==> config.mk <==
export PLATFORM = ihp-sg13g2
export DESIGN_NAME = histo_frame_sequencer
export DESIGN_NICKNAME = d
export VERILOG_FILES = /design/src/rtl/histo_pkg.sv /design/src/rtl/histo_frame_chk.sv /design/src/rtl/histo_prefetch.sv /design/src/rtl/histo_frame_sequencer.sv
export SDC_FILE = /design/constraint.sdc
export NUM_CORES = 1
export LEC_CHECK = 0
export ABC_AREA = 1
export BUFFER_PORTS_ARGS = -buffer_cell sg13g2_buf_2
export CORE_ASPECT_RATIO = 1.75
export CORE_UTILIZATION = 30
export DETAILED_ROUTE_END_ITERATION = 10
export PLACE_DENSITY = 0.6
export SETUP_SLACK_MARGIN = 0.4
export SLEW_MARGIN = 20
export SYNTH_ARGS = -nofsm -noshare
export SYNTH_HDL_FRONTEND = slang
export SYNTH_HIERARCHICAL = 1
export SYNTH_SLANG_ARGS = --single-unit
==> constraint.sdc <==
create_clock -name fast_clk_in -period 2.4 [get_ports fast_clk_in]
set_clock_uncertainty 0.05 [all_clocks]
set_input_delay 0.24 -clock fast_clk_in [delete_from_list [all_inputs] [get_ports fast_clk_in]]
set_output_delay 0.24 -clock fast_clk_in [all_outputs]
set_load 0.02 [all_outputs]
==> src/rtl/histo_pkg.sv <==
// Shared encodings and constants for the histogram frame sequencer.
// State codes stay plain 3-bit constants so legacy tooling can decode them.
package histo_pkg;

   localparam logic [2:0] ST_IDLE   = 3'd0;
   localparam logic [2:0] ST_ARM    = 3'd1;
   localparam logic [2:0] ST_PRIME  = 3'd2;
   localparam logic [2:0] ST_STREAM = 3'd3;
   localparam logic [2:0] ST_LAST   = 3'd4;

   localparam logic [15:0] HDR_MAGIC = 16'hA55A;

   // Word counter must hold NUM_BINS+1 with NUM_BINS up to 2**addr_w.
   function automatic int wcnt_width(input int addr_w);
      return addr_w + 1;
   endfunction

endpackage

==> src/rtl/histo_frame_chk.sv <==
// Protocol checker: the serializer must never end a streaming word before
// the next word has been prefetched.
module histo_frame_chk (
   input logic clk,
   input logic rst_n,
   input logic in_stream,
   input logic ser_done,
   input logic nxt_v
);

   a_prefetch_ready: assert property (@(posedge clk) disable iff (!rst_n)
      (in_stream && ser_done) |-> nxt_v)
      else $error("histo_frame_chk: ser_done with empty prefetch");

endmodule

==> src/rtl/histo_prefetch.sv <==
// One-word prefetch register plus running checksum of every captured bin.
// A captured bin or the final checksum waits here until the serializer asks for it.
module histo_prefetch
   import histo_pkg::*;
(
   input  logic        clk,
   input  logic        rst_n,
   input  logic        clr,
   input  logic        cap,
   input  logic        consume,
   input  logic        load_trl,
   input  logic [31:0] rd_data,
   output logic [31:0] nxt,
   output logic        nxt_v,
   output logic [31:0] csum
);

   logic [31:0] nxt_q, nxt_d;
   logic [31:0] csum_q, csum_d;
   logic        nxt_v_q, nxt_v_d;

   // Loading the trailer outranks a consume on the same edge so it is never dropped.
   always_comb begin
      nxt_d   = nxt_q;
      nxt_v_d = nxt_v_q;
      csum_d  = csum_q;
      if (clr) begin
         csum_d  = 32'h0;
         nxt_v_d = 1'b0;
      end else if (cap) begin
         nxt_d   = rd_data;
         nxt_v_d = 1'b1;
         csum_d  = csum_q + rd_data;
      end else if (load_trl) begin
         nxt_d   = csum_q;
         nxt_v_d = 1'b1;
      end else if (consume) begin
         nxt_v_d = 1'b0;
      end else begin
         nxt_d = nxt_q;
      end
   end

   always_ff @(posedge clk or negedge rst_n) begin
      if (!rst_n) begin
         nxt_q   <= 32'h0;
         nxt_v_q <= 1'b0;
         csum_q  <= 32'h0;
      end else begin
         nxt_q   <= nxt_d;
         nxt_v_q <= nxt_v_d;
         csum_q  <= csum_d;
      end
   end

   assign nxt   = nxt_q;
   assign nxt_v = nxt_v_q;
   assign csum  = csum_q;

endmodule

==> src/rtl/histo_frame_sequencer.sv <==
// Streams one histogram frame (header, NUM_BINS bins, checksum) into the
// byte-wise word serializer, optionally clearing each bin as it is read.
module histo_frame_sequencer
   import histo_pkg::*;
#(
   parameter int          NUM_BINS      = 1024,
   parameter int          ADDR_W        = 10,
   parameter logic [15:0] MAGIC         = HDR_MAGIC,
   parameter bit          CLEAR_ON_READ = 1'b1
) (
   input  logic              fast_clk_in,
   input  logic              reset_l,
   input  logic              frame_trig,
   input  logic              clr_err,
   output logic              hist_rd_en,
   output logic [ADDR_W-1:0] hist_rd_addr,
   input  logic [31:0]       hist_rd_data,
   output logic              hist_wr_en,
   output logic [ADDR_W-1:0] hist_wr_addr,
   output logic [31:0]       hist_wr_data,
   output logic              ser_reset,
   output logic [31:0]       ser_data,
   input  logic              ser_done,
   output logic              busy,
   output logic              frame_done,
   output logic              overrun,
   output logic [15:0]       frame_cnt
);

   localparam int                WC_W       = wcnt_width(ADDR_W);
   localparam logic [WC_W-1:0]   WC_ALL     = WC_W'(NUM_BINS);
   localparam logic [WC_W-1:0]   WC_LASTBIN = WC_W'(NUM_BINS - 1);
   localparam logic [WC_W-1:0]   WC_ONE     = {{(WC_W-1){1'b0}}, 1'b1};
   localparam logic [ADDR_W-1:0] ADDR_ONE   = {{(ADDR_W-1){1'b0}}, 1'b1};

   logic [2:0]        state_q, state_d;
   logic [ADDR_W-1:0] bin_idx_q, bin_idx_d;
   logic [WC_W-1:0]   word_cnt_q, word_cnt_d;
   logic              rd_en_q, rd_en_d;
   logic [ADDR_W-1:0] rd_addr_q, rd_addr_d;
   logic              cap_q, cap_d;
   logic              wr_en_q, wr_en_d;
   logic [ADDR_W-1:0] wr_addr_q, wr_addr_d;
   logic              ser_reset_q, ser_reset_d;
   logic [31:0]       ser_data_q, ser_data_d;
   logic              busy_q, busy_d;
   logic              frame_done_q, frame_done_d;
   logic              overrun_q, overrun_d;
   logic [15:0]       frame_cnt_q, frame_cnt_d;

   logic              pf_clr_s, pf_consume_s, pf_load_trl_s;
   logic [31:0]       nxt_s, csum_s;
   logic              nxt_v_s, in_stream_s;

   // Frame FSM; each serializer word boundary also schedules the next bin read.
   always_comb begin
      state_d       = state_q;
      bin_idx_d     = bin_idx_q;
      word_cnt_d    = word_cnt_q;
      rd_en_d       = 1'b0;
      rd_addr_d     = rd_addr_q;
      ser_reset_d   = ser_reset_q;
      ser_data_d    = ser_data_q;
      busy_d        = busy_q;
      frame_done_d  = 1'b0;
      frame_cnt_d   = frame_cnt_q;
      pf_clr_s      = 1'b0;
      pf_consume_s  = 1'b0;
      pf_load_trl_s = 1'b0;
      case (state_q)
         ST_IDLE: begin
            ser_reset_d = 1'b1;
            if (frame_trig) begin
               ser_data_d = {MAGIC, frame_cnt_q};
               rd_en_d    = 1'b1;
               rd_addr_d  = {ADDR_W{1'b0}};
               bin_idx_d  = {ADDR_W{1'b0}};
               word_cnt_d = {WC_W{1'b0}};
               pf_clr_s   = 1'b1;
               busy_d     = 1'b1;
               state_d    = ST_ARM;
            end else begin
               busy_d = 1'b0;
            end
         end
         ST_ARM: begin
            ser_reset_d = 1'b0;
            state_d     = ST_PRIME;
         end
         ST_PRIME: begin
            if (ser_done) begin
               state_d = ST_STREAM;
            end else begin
               state_d = ST_PRIME;
            end
         end
         ST_STREAM: begin
            if (ser_done) begin
               ser_data_d   = nxt_s;
               pf_consume_s = 1'b1;
               word_cnt_d   = word_cnt_q + WC_ONE;
               if (word_cnt_q == WC_ALL) begin
                  state_d = ST_LAST;
               end else if (word_cnt_q == WC_LASTBIN) begin
                  pf_load_trl_s = 1'b1;
               end else begin
                  rd_en_d   = 1'b1;
                  rd_addr_d = bin_idx_q + ADDR_ONE;
                  bin_idx_d = bin_idx_q + ADDR_ONE;
               end
            end else begin
               state_d = ST_STREAM;
            end
         end
         ST_LAST: begin
            if (ser_done) begin
               ser_reset_d  = 1'b1;
               frame_done_d = 1'b1;
               frame_cnt_d  = frame_cnt_q + 16'd1;
               busy_d       = 1'b0;
               state_d      = ST_IDLE;
            end else begin
               state_d = ST_LAST;
            end
         end
         default: begin
            ser_reset_d = 1'b1;
            busy_d      = 1'b0;
            state_d     = ST_IDLE;
         end
      endcase
   end

   // Read data arrives the cycle after the strobe; the clear follows the capture.
   always_comb begin
      cap_d     = rd_en_q;
      wr_en_d   = CLEAR_ON_READ && cap_q;
      wr_addr_d = cap_q ? rd_addr_q : wr_addr_q;
      if (frame_trig && busy_q) begin
         overrun_d = 1'b1;
      end else if (clr_err) begin
         overrun_d = 1'b0;
      end else begin
         overrun_d = overrun_q;
      end
   end

   always_ff @(posedge fast_clk_in or negedge reset_l) begin
      if (!reset_l) begin
         state_q      <= ST_IDLE;
         bin_idx_q    <= {ADDR_W{1'b0}};
         word_cnt_q   <= {WC_W{1'b0}};
         rd_en_q      <= 1'b0;
         rd_addr_q    <= {ADDR_W{1'b0}};
         cap_q        <= 1'b0;
         wr_en_q      <= 1'b0;
         wr_addr_q    <= {ADDR_W{1'b0}};
         ser_reset_q  <= 1'b1;
         ser_data_q   <= 32'h0;
         busy_q       <= 1'b0;
         frame_done_q <= 1'b0;
         overrun_q    <= 1'b0;
         frame_cnt_q  <= 16'h0;
      end else begin
         state_q      <= state_d;
         bin_idx_q    <= bin_idx_d;
         word_cnt_q   <= word_cnt_d;
         rd_en_q      <= rd_en_d;
         rd_addr_q    <= rd_addr_d;
         cap_q        <= cap_d;
         wr_en_q      <= wr_en_d;
         wr_addr_q    <= wr_addr_d;
         ser_reset_q  <= ser_reset_d;
         ser_data_q   <= ser_data_d;
         busy_q       <= busy_d;
         frame_done_q <= frame_done_d;
         overrun_q    <= overrun_d;
         frame_cnt_q  <= frame_cnt_d;
      end
   end

   histo_prefetch u_prefetch (
      .clk      (fast_clk_in),
      .rst_n    (reset_l),
      .clr      (pf_clr_s),
      .cap      (cap_q),
      .consume  (pf_consume_s),
      .load_trl (pf_load_trl_s),
      .rd_data  (hist_rd_data),
      .nxt      (nxt_s),
      .nxt_v    (nxt_v_s),
      .csum     (csum_s)
   );

   assign in_stream_s = (state_q == ST_STREAM);

   histo_frame_chk u_chk (
      .clk       (fast_clk_in),
      .rst_n     (reset_l),
      .in_stream (in_stream_s),
      .ser_done  (ser_done),
      .nxt_v     (nxt_v_s)
   );

   assign hist_rd_en   = rd_en_q;
   assign hist_rd_addr = rd_addr_q;
   assign hist_wr_en   = wr_en_q;
   assign hist_wr_addr = wr_addr_q;
   assign hist_wr_data = 32'h0;
   assign ser_reset    = ser_reset_q;
   assign ser_data     = ser_data_q;
   assign busy         = busy_q;
   assign frame_done   = frame_done_q;
   assign overrun      = overrun_q;
   assign frame_cnt    = frame_cnt_q;

endmodule

**Yosys cells after proc, flatten, opt, wreduce, memory -nomap -nowiden**

Cells that the tools add are included.

- Bitwise operators: 3
- Equality and inequality tests: 12
- Reductions and logical operators: 15
- Multiplexer cells: 39
- Add/sub/neg operators: 4

Operator list:

| cell | count |
|---|---|
| $mux 32 | 6 |
| $pmux 32 s2 | 1 |
| $mux 10 | 4 |
| $add 32x32->32 | 1 |
| $mux 11 | 2 |
| $pmux 11 s2 | 1 |
| $pmux 10 s2 | 1 |
| $add 16x1->16 const B | 1 |
| $mux 1 | 16 |
| $pmux 3 s5 | 1 |
| $mux 3 | 4 |
| $add 11x1->11 const B | 1 |
| $eq 11x10->1 const B | 1 |
| $eq 11x11->1 const B | 1 |
| $add 10x1->10 const B | 1 |
| $ne 2x2->1 const B | 5 |
| $reduce_and 2->1 | 5 |
| $reduce_bool 2->1 | 4 |
| $eq 3x2->1 const B | 2 |
| $pmux 1 s3 | 2 |
| $reduce_and 5->1 | 1 |
| $eq 3x1->1 const B | 1 |
| $eq 3x3->1 const B | 1 |
| $logic_not 3->1 | 1 |
| other kinds (7) | 9 |

- Word-level logic and storage cells: 88
- Input port bits: 37
- Output and inout port bits: 106
- Flip-flop bits (word level): 153

**Depth between registers and ports, before layout**

Gate-level depths: netlist (run 1).

- Depth after elaboration: 7
- Depth in mapped cells: 36
- Depth with buffers taken out: 36

**By module**

Netlist (run 1), hierarchy kept.

Modules (own cells, without submodules):

| module | area each (µm²) | times used | cells an instance | seq. area each (µm²) |
|---|---|---|---|---|
| histo_prefetch | 7595.1 | 1 | 576 | 3184.3 |
| histo_frame_sequencer | 7375.2 | 1 | 444 | 4360.0 |

**Least setup slack after synthesis (run 1)**

OpenSTA, ideal clock, no wires.

- Path type: input to register
- Start: in hist_rd_data[0]
- End: reg u_prefetch.csum_q[28], in the netlist u_prefetch/csum[28]
- Required time: 2.226 ns
- Setup time: 0.124 ns
- Path buffers: 0
- Slack: -0.034 ns
- Stages: 33
- Data arrival time: 2.260 ns
- Cells stage by stage: nand2_2 o21ai_1 nand2_2 nand2_2 nand2_2 nand2_2 nand2b_2 nand2b_2 nand3_1 nand2b_2 nand3_1 nand2_2 nand3_1 nand2_2 nand3_1 nand2_2 nand3_1 nand2_2 nand3_1 nand2_2 nand3_1 nand2_2 nand2_2 nand2_2 nand2_2 nand2_2 nand2_2 nand2_2 nand2_2 nand2_2 xnor2_1 nand2_1 a21oi_2

- Cells in the longest elaborated chain, start to end: 3

RTL lines:

| item | RTL line | source |
|---|---|---|
| start: declaration | histo_frame_sequencer.sv:17 | `input logic [31:0] hist_rd_data,` |
| $add 32x32->32 | histo_prefetch.sv:33 | `csum_d = csum_q + rd_data;` |
| $mux 32 | histo_prefetch.sv:30 | `end else if (cap) begin` |
| $mux 32 | histo_prefetch.sv:27 | `if (clr) begin` |
| end signal: assignment | histo_prefetch.sv:52 | `csum_q <= csum_d;` |
| end: declaration | histo_prefetch.sv:19 | `logic [31:0] csum_q, csum_d;` |

No other way between the ends. The select of a mux whose other input is x is not followed.
A chain may end at the register's enable or synchronous reset.

**Final worst setup path (run 1)**

- Start: reg u_prefetch.csum_q[1], in the netlist u_prefetch/csum[1]
- End: reg u_prefetch.csum_q[9], in the netlist u_prefetch/csum[9]

- Cells in the longest elaborated chain, start to end: 3

RTL lines:

| item | RTL line |
|---|---|
| $add 32x32->32 | histo_prefetch.sv:33 |
| $mux 32 | histo_prefetch.sv:30 |
| $mux 32 | histo_prefetch.sv:27 |

No other way between the ends. The select of a mux whose other input is x is not followed.

==> results of run 1 <==
==> area by class of cell <==
class                   instances  area (um2)  area share [%]
clock buffers                  49        2220            11.2
clock inverters                 7        38.1           0.193
inverters                     156         853            4.31
multi-input cells             646        6170            31.2
flip-flops and latches        153        7500            37.9
tie cells                      32         232            1.17
repair buffers                325        2760            14.0
==> how the worst max path moves through the flow <==
stage,from,end,slack (ps),cells after the start
finish,u_prefetch/csum[1],u_prefetch/csum[9],-530,36
floorplan,hist_rd_data[0],u_prefetch/csum[28],-30,33
CTS,u_prefetch/csum[0],u_prefetch/csum[30],-210,34
global route,u_prefetch/csum[0],u_prefetch/csum[9],-660,36
global placement,hist_rd_data[0],u_prefetch/csum[30],-340,35
detailed placement,hist_rd_data[0],u_prefetch/csum[30],-360,35
==> stage by stage <==
stage               cells  TNS (ps)
floorplan            1048     -58.9
global placement     1218     -1940
detailed placement   1218     -2340
CTS                  1353     -1320
global route         1368     -6260
finish               1368     -3380
==> cells in the final DEF, fill, tap and decap left out, drive strengths merged, types with 7 or more instances in the layout <==
| cell type | count |
|---|---|
| buf | 374 |
| nand2 | 207 |
| inv | 163 |
| dfrbpq | 153 |
| nor2 | 101 |
| a21oi | 72 |
| o21ai | 71 |
| nand3 | 37 |
| tielo | 32 |
| xnor2 | 28 |
| nand2b | 28 |
| mux2 | 20 |
| a221oi | 15 |
| nor3 | 15 |
| nand3b | 12 |
| nor2b | 11 |
| a22oi | 9 |
| a21o | 7 |
==> routing by layer <==
layer | GRT usage (%) | vias up | share of wire [%] | routed length [um]
Metal1 | - | 4017 | - | -
Metal2 | 17.1 | 3340 | 54 | 17900
Metal4 | 0.500 | 2 | 5.3 | 1780
Metal5 | 0 | - | 0.0030 | 1
Metal3 | 9.71 | 227 | 41 | 13800
==> power by group through the flow <==
| stage | clock, mW | combinational [mW] | sequential (mW) |
|---|---|---|---|
| finish | 4.02 | 3.86 | 5.03 |
| detailed placement | 0 | 3.26 | 5.07 |
| global route | 4.19 | 4.29 | 5.13 |
| CTS | 4.06 | 3.54 | 5.05 |
| floorplan | 0 | 2.08 | 5.12 |
| global placement | 0 | 3.22 | 5.06 |
==> registers in the layout, summed over array words and instances (netlist names) <==
name and flops:
frame_done 1, ser_reset 1, word_cnt_q 11, busy 1, ser_data 32, u_prefetch/csum 32, overrun 1, frame_cnt 16
hist_rd_en 1, cap_q 1, hist_rd_addr 10, hist_wr_addr 10, u_prefetch/nxt 32, hist_wr_en 1, state_q 3
==> what timing repair did <==
item	CTS	global route
hold endpoints to repair	0	0
pin swaps	4	9
resized for setup	7	47
setup endpoints to repair	14	46
setup buffers	79	15
==> run_results.csv, run 1 <==
group,metric,value,unit
sta,worst_pin_slew,308,ps
clocking,cts_tree,"done",
layout,nNetsFinal,1400,
floorplanning,tapCellCount,0,
worst_hold_path,min_delay_worst_endpoint,"overrun",
floorplanning,die_w,203,um
placed_design,numPortBuffers,110,
global_routing,grtUsageTotal,6.59,%
yosys,synth_cells,1017,
critical_path,r2r_setup_slack,-530,ps
floorplanning,die_area,0.0671,mm2
clocking,htreeDepth,5,
yosys,synth_area,0.0149,mm2
yosys,synth_warnings,4,
pwr,power_switching,3.55,mW
clocking,holdBufCountCts,0,
clocking,clockBufferDepth,3,
worst_hold_path,hold_path_class,"primary input to register",
critical_path,crit_required,2510,ps
layout,post-route-util,40.4,%
drt,wl_per_cell,24.5,um
clocking,path_clk_slew,20,ps
critical_path,slowest_delay,190,ps
global_routing,grt_max_degree,17,
sta,relSlewSlack,87.7,%
pwr,power,12.9,mW
sta,final_hold_viol_count,0,
worst_hold_path,min_from,"clr_err",
clocking,clock_sinks,153,
global_routing,grt_pass1_wl,50.1,mm
pwr,pwr-share-comb,29.9,%
layout,syn2layout_area_growth,32.7,%
pwr,vdd.ir_drop.worst,7.52,mV
drt,viasPerCell,5.55,
critical_path,end_kind,"register",
sta,min_period,2930,ps
sta,fin_ws,-528,ps
drt,drt_pass1_iterations,5,
sta,setup-violations-final,13,
clocking,cts_root_buffer,"buf_16",
global_routing,grt_pass1_vias,7504,
layout,layout-drive-gt1-share,20.1,%
pwr,intPower,9.36,mW
worst_hold_path,worstHoldPathCells,2,
floorplanning,start_util,30.5,%
pwr,clkPwrFrac,31.1,%
layout,fillers,3052,
critical_path,worstSetupPathType,"register to register",
floorplanning,rows,77,
critical_path,cp_max_fo,3,
sta,drv_fanout,1,
sta,grt_setup_unrepaired,"yes",
drt,ant_nets,0,
drt,drt_iter0_markers,298,
critical_path,critPathBufInv,23,
critical_path,cpMaxStageDelayCell,"dfrbpq_2",
clocking,worstSkewPairLatency,290,ps
pwr,p_sw_share,27.5,%
floorplanning,core,0.0489,mm2
run,max_cap_violations,0,
global_routing,overflow,0,
critical_path,start_kind,"register",
placed_design,pre_cts_ws,-364,ps
placed_design,gp_congestion,0.499,
global_routing,antenna_found_initial,0,
placed_design,post-dp-hpwl,24.7,mm
pwr,power.leakage,1950,nW
critical_path,rr_startpoint,"u_prefetch/csum[1]",
drt,drcViolationCount,0,
sta,hold_slack,47.4,ps
layout,n_antenna_cell,0,
pwr,seq_power_share,39.0,%
drt,wl,33.5,mm
pwr,power.density,653,mW/mm2
sta,fmax,342,MHz
yosys,syn-mean-instance-area,14.7,um2
outcome,violations,"max-fanout violations, negative setup slack",
drt,num_vias,7586,
critical_path,worstPathArrival,3030,ps
critical_path,crit_path_frequent_cell,"buf_1",
layout,final_cell_area,0.0198,mm2
sta,fin_crit_sh,122,%
clocking,cts_buffers,49,
floorplanning,die_height,330,um
floorplanning,io_pins,143,
critical_path,crit_family,"buffers and inverters",
critical_path,worst-r2r-cell-count,36,
critical_path,r2r-end,"u_prefetch/csum[9]",
placed_design,place_area,0.0166,mm2
outcome,status,"finished, violations left",
sta,final-max-slew-violation-count,0,
No activity file was read; power rests on OpenSTA's default activity.
==> run 2, diff against run 1 <==
- PLACE_DENSITY: 0.6 -> default
==> run_results.csv, run 2 (synthesis gave the netlist of run 1 again) <==
group,metric,value,unit
drt,wl,35.6,mm
global_routing,antenna_found_initial,0,
placed_design,place_area,0.0166,mm2
sta,final-max-slew-violation-count,0,
clocking,cts_buffers,49,
clocking,cts_root_buffer,"buf_16",
critical_path,worstSetupPathType,"register to register",
sta,fin_crit_sh,131,%
layout,syn2layout_area_growth,34.9,%
critical_path,crit_path_frequent_cell,"buf_1",
layout,layout_commonest_cell,"buf_1",
layout,nNetsFinal,1451,
run,max_cap_violations,0,
layout,layout-drive-gt1-share,20.2,%
layout,post-route-util,41.1,%
floorplanning,io_pins,143,
outcome,violations,"max-fanout violations, negative setup slack",
drt,drt_iter0_markers,379,
drt,num_vias,7902,
floorplanning,die_w,203,um
clocking,worstSkewPairLatency,290,ps
placed_design,pre_cts_ws,-343,ps
floorplanning,die_height,330,um
floorplanning,start_util,30.5,%
pwr,power.density,649,mW/mm2
critical_path,end_kind,"register",
critical_path,cp_max_fo,2,
sta,worst_pin_slew,359,ps
floorplanning,rows,77,
critical_path,r2r-end,"u_prefetch/csum[8]",
clocking,clock_sinks,153,
layout,fillers,3013,
global_routing,grt_pass1_vias,7800,
global_routing,grt_max_degree,17,
floorplanning,tapCellCount,0,
floorplanning,core,0.0489,mm2
clocking,htreeDepth,5,
sta,final_hold_viol_count,0,
pwr,vdd.ir_drop.worst,58.9,mV
global_routing,overflow,0,
critical_path,slowest_delay,180,ps
sta,fin_ws,-740,ps
worst_hold_path,min_delay_worst_endpoint,"overrun",
placed_design,post-dp-hpwl,25.0,mm
global_routing,grt_pass1_wl,53.3,mm
placed_design,numPortBuffers,110,
sta,drv_fanout,1,
sta,relSlewSlack,85.7,%
global_routing,grtUsageTotal,6.98,%
drt,ant_nets,0,
clocking,cts_tree,"done",
sta,timing.setup.tns,-6500,ps
clocking,clockBufferDepth,3,
drt,viasPerCell,5.57,
drt,wl_per_cell,25.1,um
pwr,power.leakage,1940,nW
sta,grt_setup_unrepaired,"yes",
layout,final_cell_mix,"buf_1 (220), inv_1 (161), nand2_1 (156)",
worst_hold_path,hold_path_class,"primary input to register",
layout,final_cell_area,0.0201,mm2
clocking,holdBufCountCts,0,
critical_path,r2r_setup_slack,-740,ps
pwr,power,13.1,mW
outcome,status,"finished, violations left",
critical_path,cpMaxStageDelayCell,"dfrbpq_1",
sta,min_period,3140,ps
layout,n_antenna_cell,0,
sta,fmax,319,MHz
critical_path,start_kind,"register",
worst_hold_path,min_from,"clr_err",
placed_design,gp_congestion,0.493,
critical_path,crit_required,2500,ps
sta,setup-violations-final,18,
clocking,path_clk_slew,20,ps
drt,drt_pass1_iterations,5,
critical_path,worstPathArrival,3240,ps
worst_hold_path,worstHoldPathCells,2,
critical_path,worst-r2r-cell-count,36,
floorplanning,die_area,0.0671,mm2
drt,drcViolationCount,0,
critical_path,rr_startpoint,"u_prefetch/csum[0]",
==> run 2: metrics by stage <==
stage | std cells | hold WS, ps
6_report | 1419 | 53.0
5_1_grt | 1419 | 23.9
4_1_cts | 1405 | 5.26
3_5_place_dp | 1219 | 148
3_3_place_gp | 1219 | 151
2_1_floorplan | 1048 | 149
==> run 2: metal layers <==
metal | global-route usage (%) | vias up | routed length [um]
Metal5 | 0 | - | 58
Metal1 | - | 4103 | -
Metal2 | 18.2 | 3505 | 18900
Metal4 | 1.08 | 12 | 2670
Metal3 | 9.75 | 282 | 14000
==> run 2: how the worst max path moves through the flow <==
stage / endpoint / slack, ps / cells after the start / startpoint
finish: u_prefetch/csum[8] / -740 / 36 / u_prefetch/csum[0]
global route: u_prefetch/csum[8] / -840 / 36 / u_prefetch/csum[0]
CTS: u_prefetch/csum[28] / -190 / 33 / u_prefetch/csum[0]
detailed placement: u_prefetch/csum[28] / -340 / 34 / hist_rd_data[0]
global placement: u_prefetch/csum[31] / -290 / 37 / hist_rd_data[0]
floorplan: u_prefetch/csum[28] / -30 / 33 / hist_rd_data[0]
==> run 2: power by group <==
part	internal, mW	switching (mW)	total, mW
registers	4.68	0.354	5.03
logic	1.76	2.25	4.01
clock network	2.96	1.05	4.01
total	9.39	3.66	13.1
==> run 2: worst max-delay path: cells and delay by family (launching register included) <==
family / cells / cell delay [ps]
and+or+nand+nor: 10 / 740
AOI/OAI and AO/OA: 3 / 290
buffers and inverters: 23 / 1720
DFF: 1 / 180
==> run 2: final cells by class <==
class                           count  area [um2]  area share, %
Sequential cell                   153        7500           37.3
Multi-Input combinational cell    646        6160           30.7
Timing Repair Buffer              376        3100           15.4
Clock buffer                       49        2220           11.1
Inverter                          156         853           4.24
Tie cell                           32         232           1.16
Clock inverter                      7        38.1          0.190
==> run 2: repair_timing <==
action                                 CTS  global route
pin swaps                                4            11
endpoints found under the hold margin    0             0
setup endpoints to repair               15            64
resized for setup                        6            54
setup buffers                          130            14
==> run 3, diff against run 2 <==
- CTS_BUF_LIST: default -> sg13g2_buf_16
- clock period: 2.4 -> 2.7 ns (I/O delays scaled with it)
==> run_results.csv, run 3 (synthesis gave the netlist of run 1 again) <==
group,metric,value,unit
critical_path,worstPathArrival,3220,ps
pwr,power.density,573,mW/mm2
drt,drcViolationCount,0,
sta,final-max-slew-violation-count,0,
layout,syn2layout_area_growth,36.0,%
global_routing,overflow,0,
placed_design,dp.cells,1179,
pwr,p_sw_share,28.0,%
placed_design,gp_congestion,0.490,
sta,fin_ws,-413,ps
clocking,holdBufCountCts,0,
pwr,seq_power_share,38.6,%
outcome,violations,"max-fanout violations, negative setup slack",
sta,min_period,3110,ps
clocking,cts_root_buffer,"buf_16",
placed_design,numPortBuffers,110,
layout,regArea,0.00750,mm2
clocking,clockBufferDepth,3,
layout,multiInputGateArea,0.00612,mm2
global_routing,grt_max_degree,17,
sta,final_hold_viol_count,0,
critical_path,cpMaxStageDelayCell,"dfrbpq_2",
layout,nNetsFinal,1484,
drt,drt_pass1_iterations,5,
floorplanning,die_height,330,um
sta,worst_pin_slew,300,ps
layout,layout-drive-gt1-share,19.4,%
floorplanning,die_area,0.0671,mm2
critical_path,crit_required,2810,ps
global_routing,grt_pass1_vias,7859,
drt,drt_iter0_markers,427,
global_routing,grtUsageTotal,7.09,%
floorplanning,die_w,203,um
layout,fillers,3028,
worst_hold_path,hold_path_class,"primary input to register",
floorplanning,start_util,30.5,%
clocking,htreeDepth,5,
sta,fmax,321,MHz
critical_path,worstSetupPathType,"register to register",
sta,relSlewSlack,88.0,%
clocking,path_clk_slew,20,ps
drt,num_vias,8070,
drt,viasPerCell,5.56,
critical_path,end_kind,"register",
layout,instances_no_fill,1452,
critical_path,start_kind,"register",
placed_design,post-dp-hpwl,24.5,mm
outcome,status,"finished, violations left",
global_routing,grt_pass1_wl,54.1,mm
global_routing,antenna_found_initial,0,
sta,fin_crit_sh,115,%
pwr,power.leakage,1920,nW
pwr,vdd.ir_drop.worst,8.73,mV
run,max_cap_violations,0,
critical_path,slowest_delay,190,ps
pwr,clkPwrFrac,30.8,%
sta,drv_fanout,1,
floorplanning,rows,77,
drt,ant_nets,0,
layout,layout_commonest_cell,"buf_1",
pwr,pwr-share-comb,30.7,%
pwr,intPower,8.36,mW
clocking,cts_buffers,49,
layout,final_cell_mix,"buf_1 (250), inv_1 (161), nand2_1 (158)",
clocking,worstSkewPairLatency,290,ps
critical_path,cp_max_fo,2,
floorplanning,core,0.0489,mm2
pwr,power,11.6,mW
sta,setup-violations-final,13,
drt,wl,36.1,mm
layout,n_antenna_cell,0,
floorplanning,tapCellCount,0,
drt,wl_per_cell,24.8,um
floorplanning,io_pins,143,
clocking,cts_tree,"done",
critical_path,crit_path_frequent_cell,"buf_1",
clocking,clock_sinks,153,
pwr,power_switching,3.25,mW
sta,grt_setup_unrepaired,"yes",
-- run 3: power by group through the flow --
stage / clock network, mW / logic, mW / registers [mW]
after floorplan: 0 / 1.85 / 4.55
after global placement: 0 / 2.74 / 4.49
after detailed placement: 0 / 2.79 / 4.51
after CTS: 3.60 / 3.26 / 4.50
after global routing: 3.72 / 3.94 / 4.57
final: 3.57 / 3.56 / 4.48
-- run 3: per-stage QoR --
step                      setup TNS, ps  area [um2]  utilization (%)  hold WS, ps  worst slack [ps]
after detailed placement           -531       16300             33.3          156              -137
after CTS                             0       20000             40.9         55.8              77.2
final                             -2880       20300             41.5         77.5              -413
after floorplan                       0       15100                -          149               243
after global placement             -305       16300             33.3          160              -104
after global routing              -5610       20300             41.5         28.0              -539
-- run 3: repair_timing --
| item | 4_1_cts | 5_1_grt |
|---|---|---|
| setup endpoints to repair | 11 | 25 |
| pin swaps | 5 | 9 |
| setup buffers | 204 | 13 |
| resized for setup | 5 | 55 |
-- run 3: worst paths after layout --
kind                                     from                 end  slack (ps)  cells past startpoint
min                                   clr_err             overrun          80                      2
max in group asynchronous             reset_l  u_prefetch/csum[3]        1600                      4
max                        u_prefetch/csum[0]  u_prefetch/csum[2]        -410                     37
min in group asynchronous             reset_l        ser_data[15]         200                      1
min reg2reg                        hist_rd_en               cap_q         160                      0
max reg2reg                u_prefetch/csum[0]  u_prefetch/csum[2]        -410                     37
-- run 3: area by class of cell --
class | instances | share of cell area [%]
clock buffers | 49 | 11.0
clock inverters | 7 | 0.188
inverters | 156 | 4.21
multi-input cells | 646 | 30.2
flip-flops and latches | 153 | 37.0
tie cells | 32 | 1.15
repair buffers | 409 | 16.3
-- run 3: worst max-delay path, delay by kind of cell (launching register included) --
kind	cells	cell delay, ps
xor+xnor	1	60
flops	1	190
compound gates	2	260
simple gates	1	50
buf+inv	33	2320
-- run 3: per-layer routing --
metal	vias up	track usage, %	routed length, um	part of all wire (%)
Metal1	4177	-	-	-
Metal2	3542	19.0	19200	53
Metal3	351	9.63	14000	39
Metal4	0	1.01	2910	8.1
Metal5	-	0	0	0
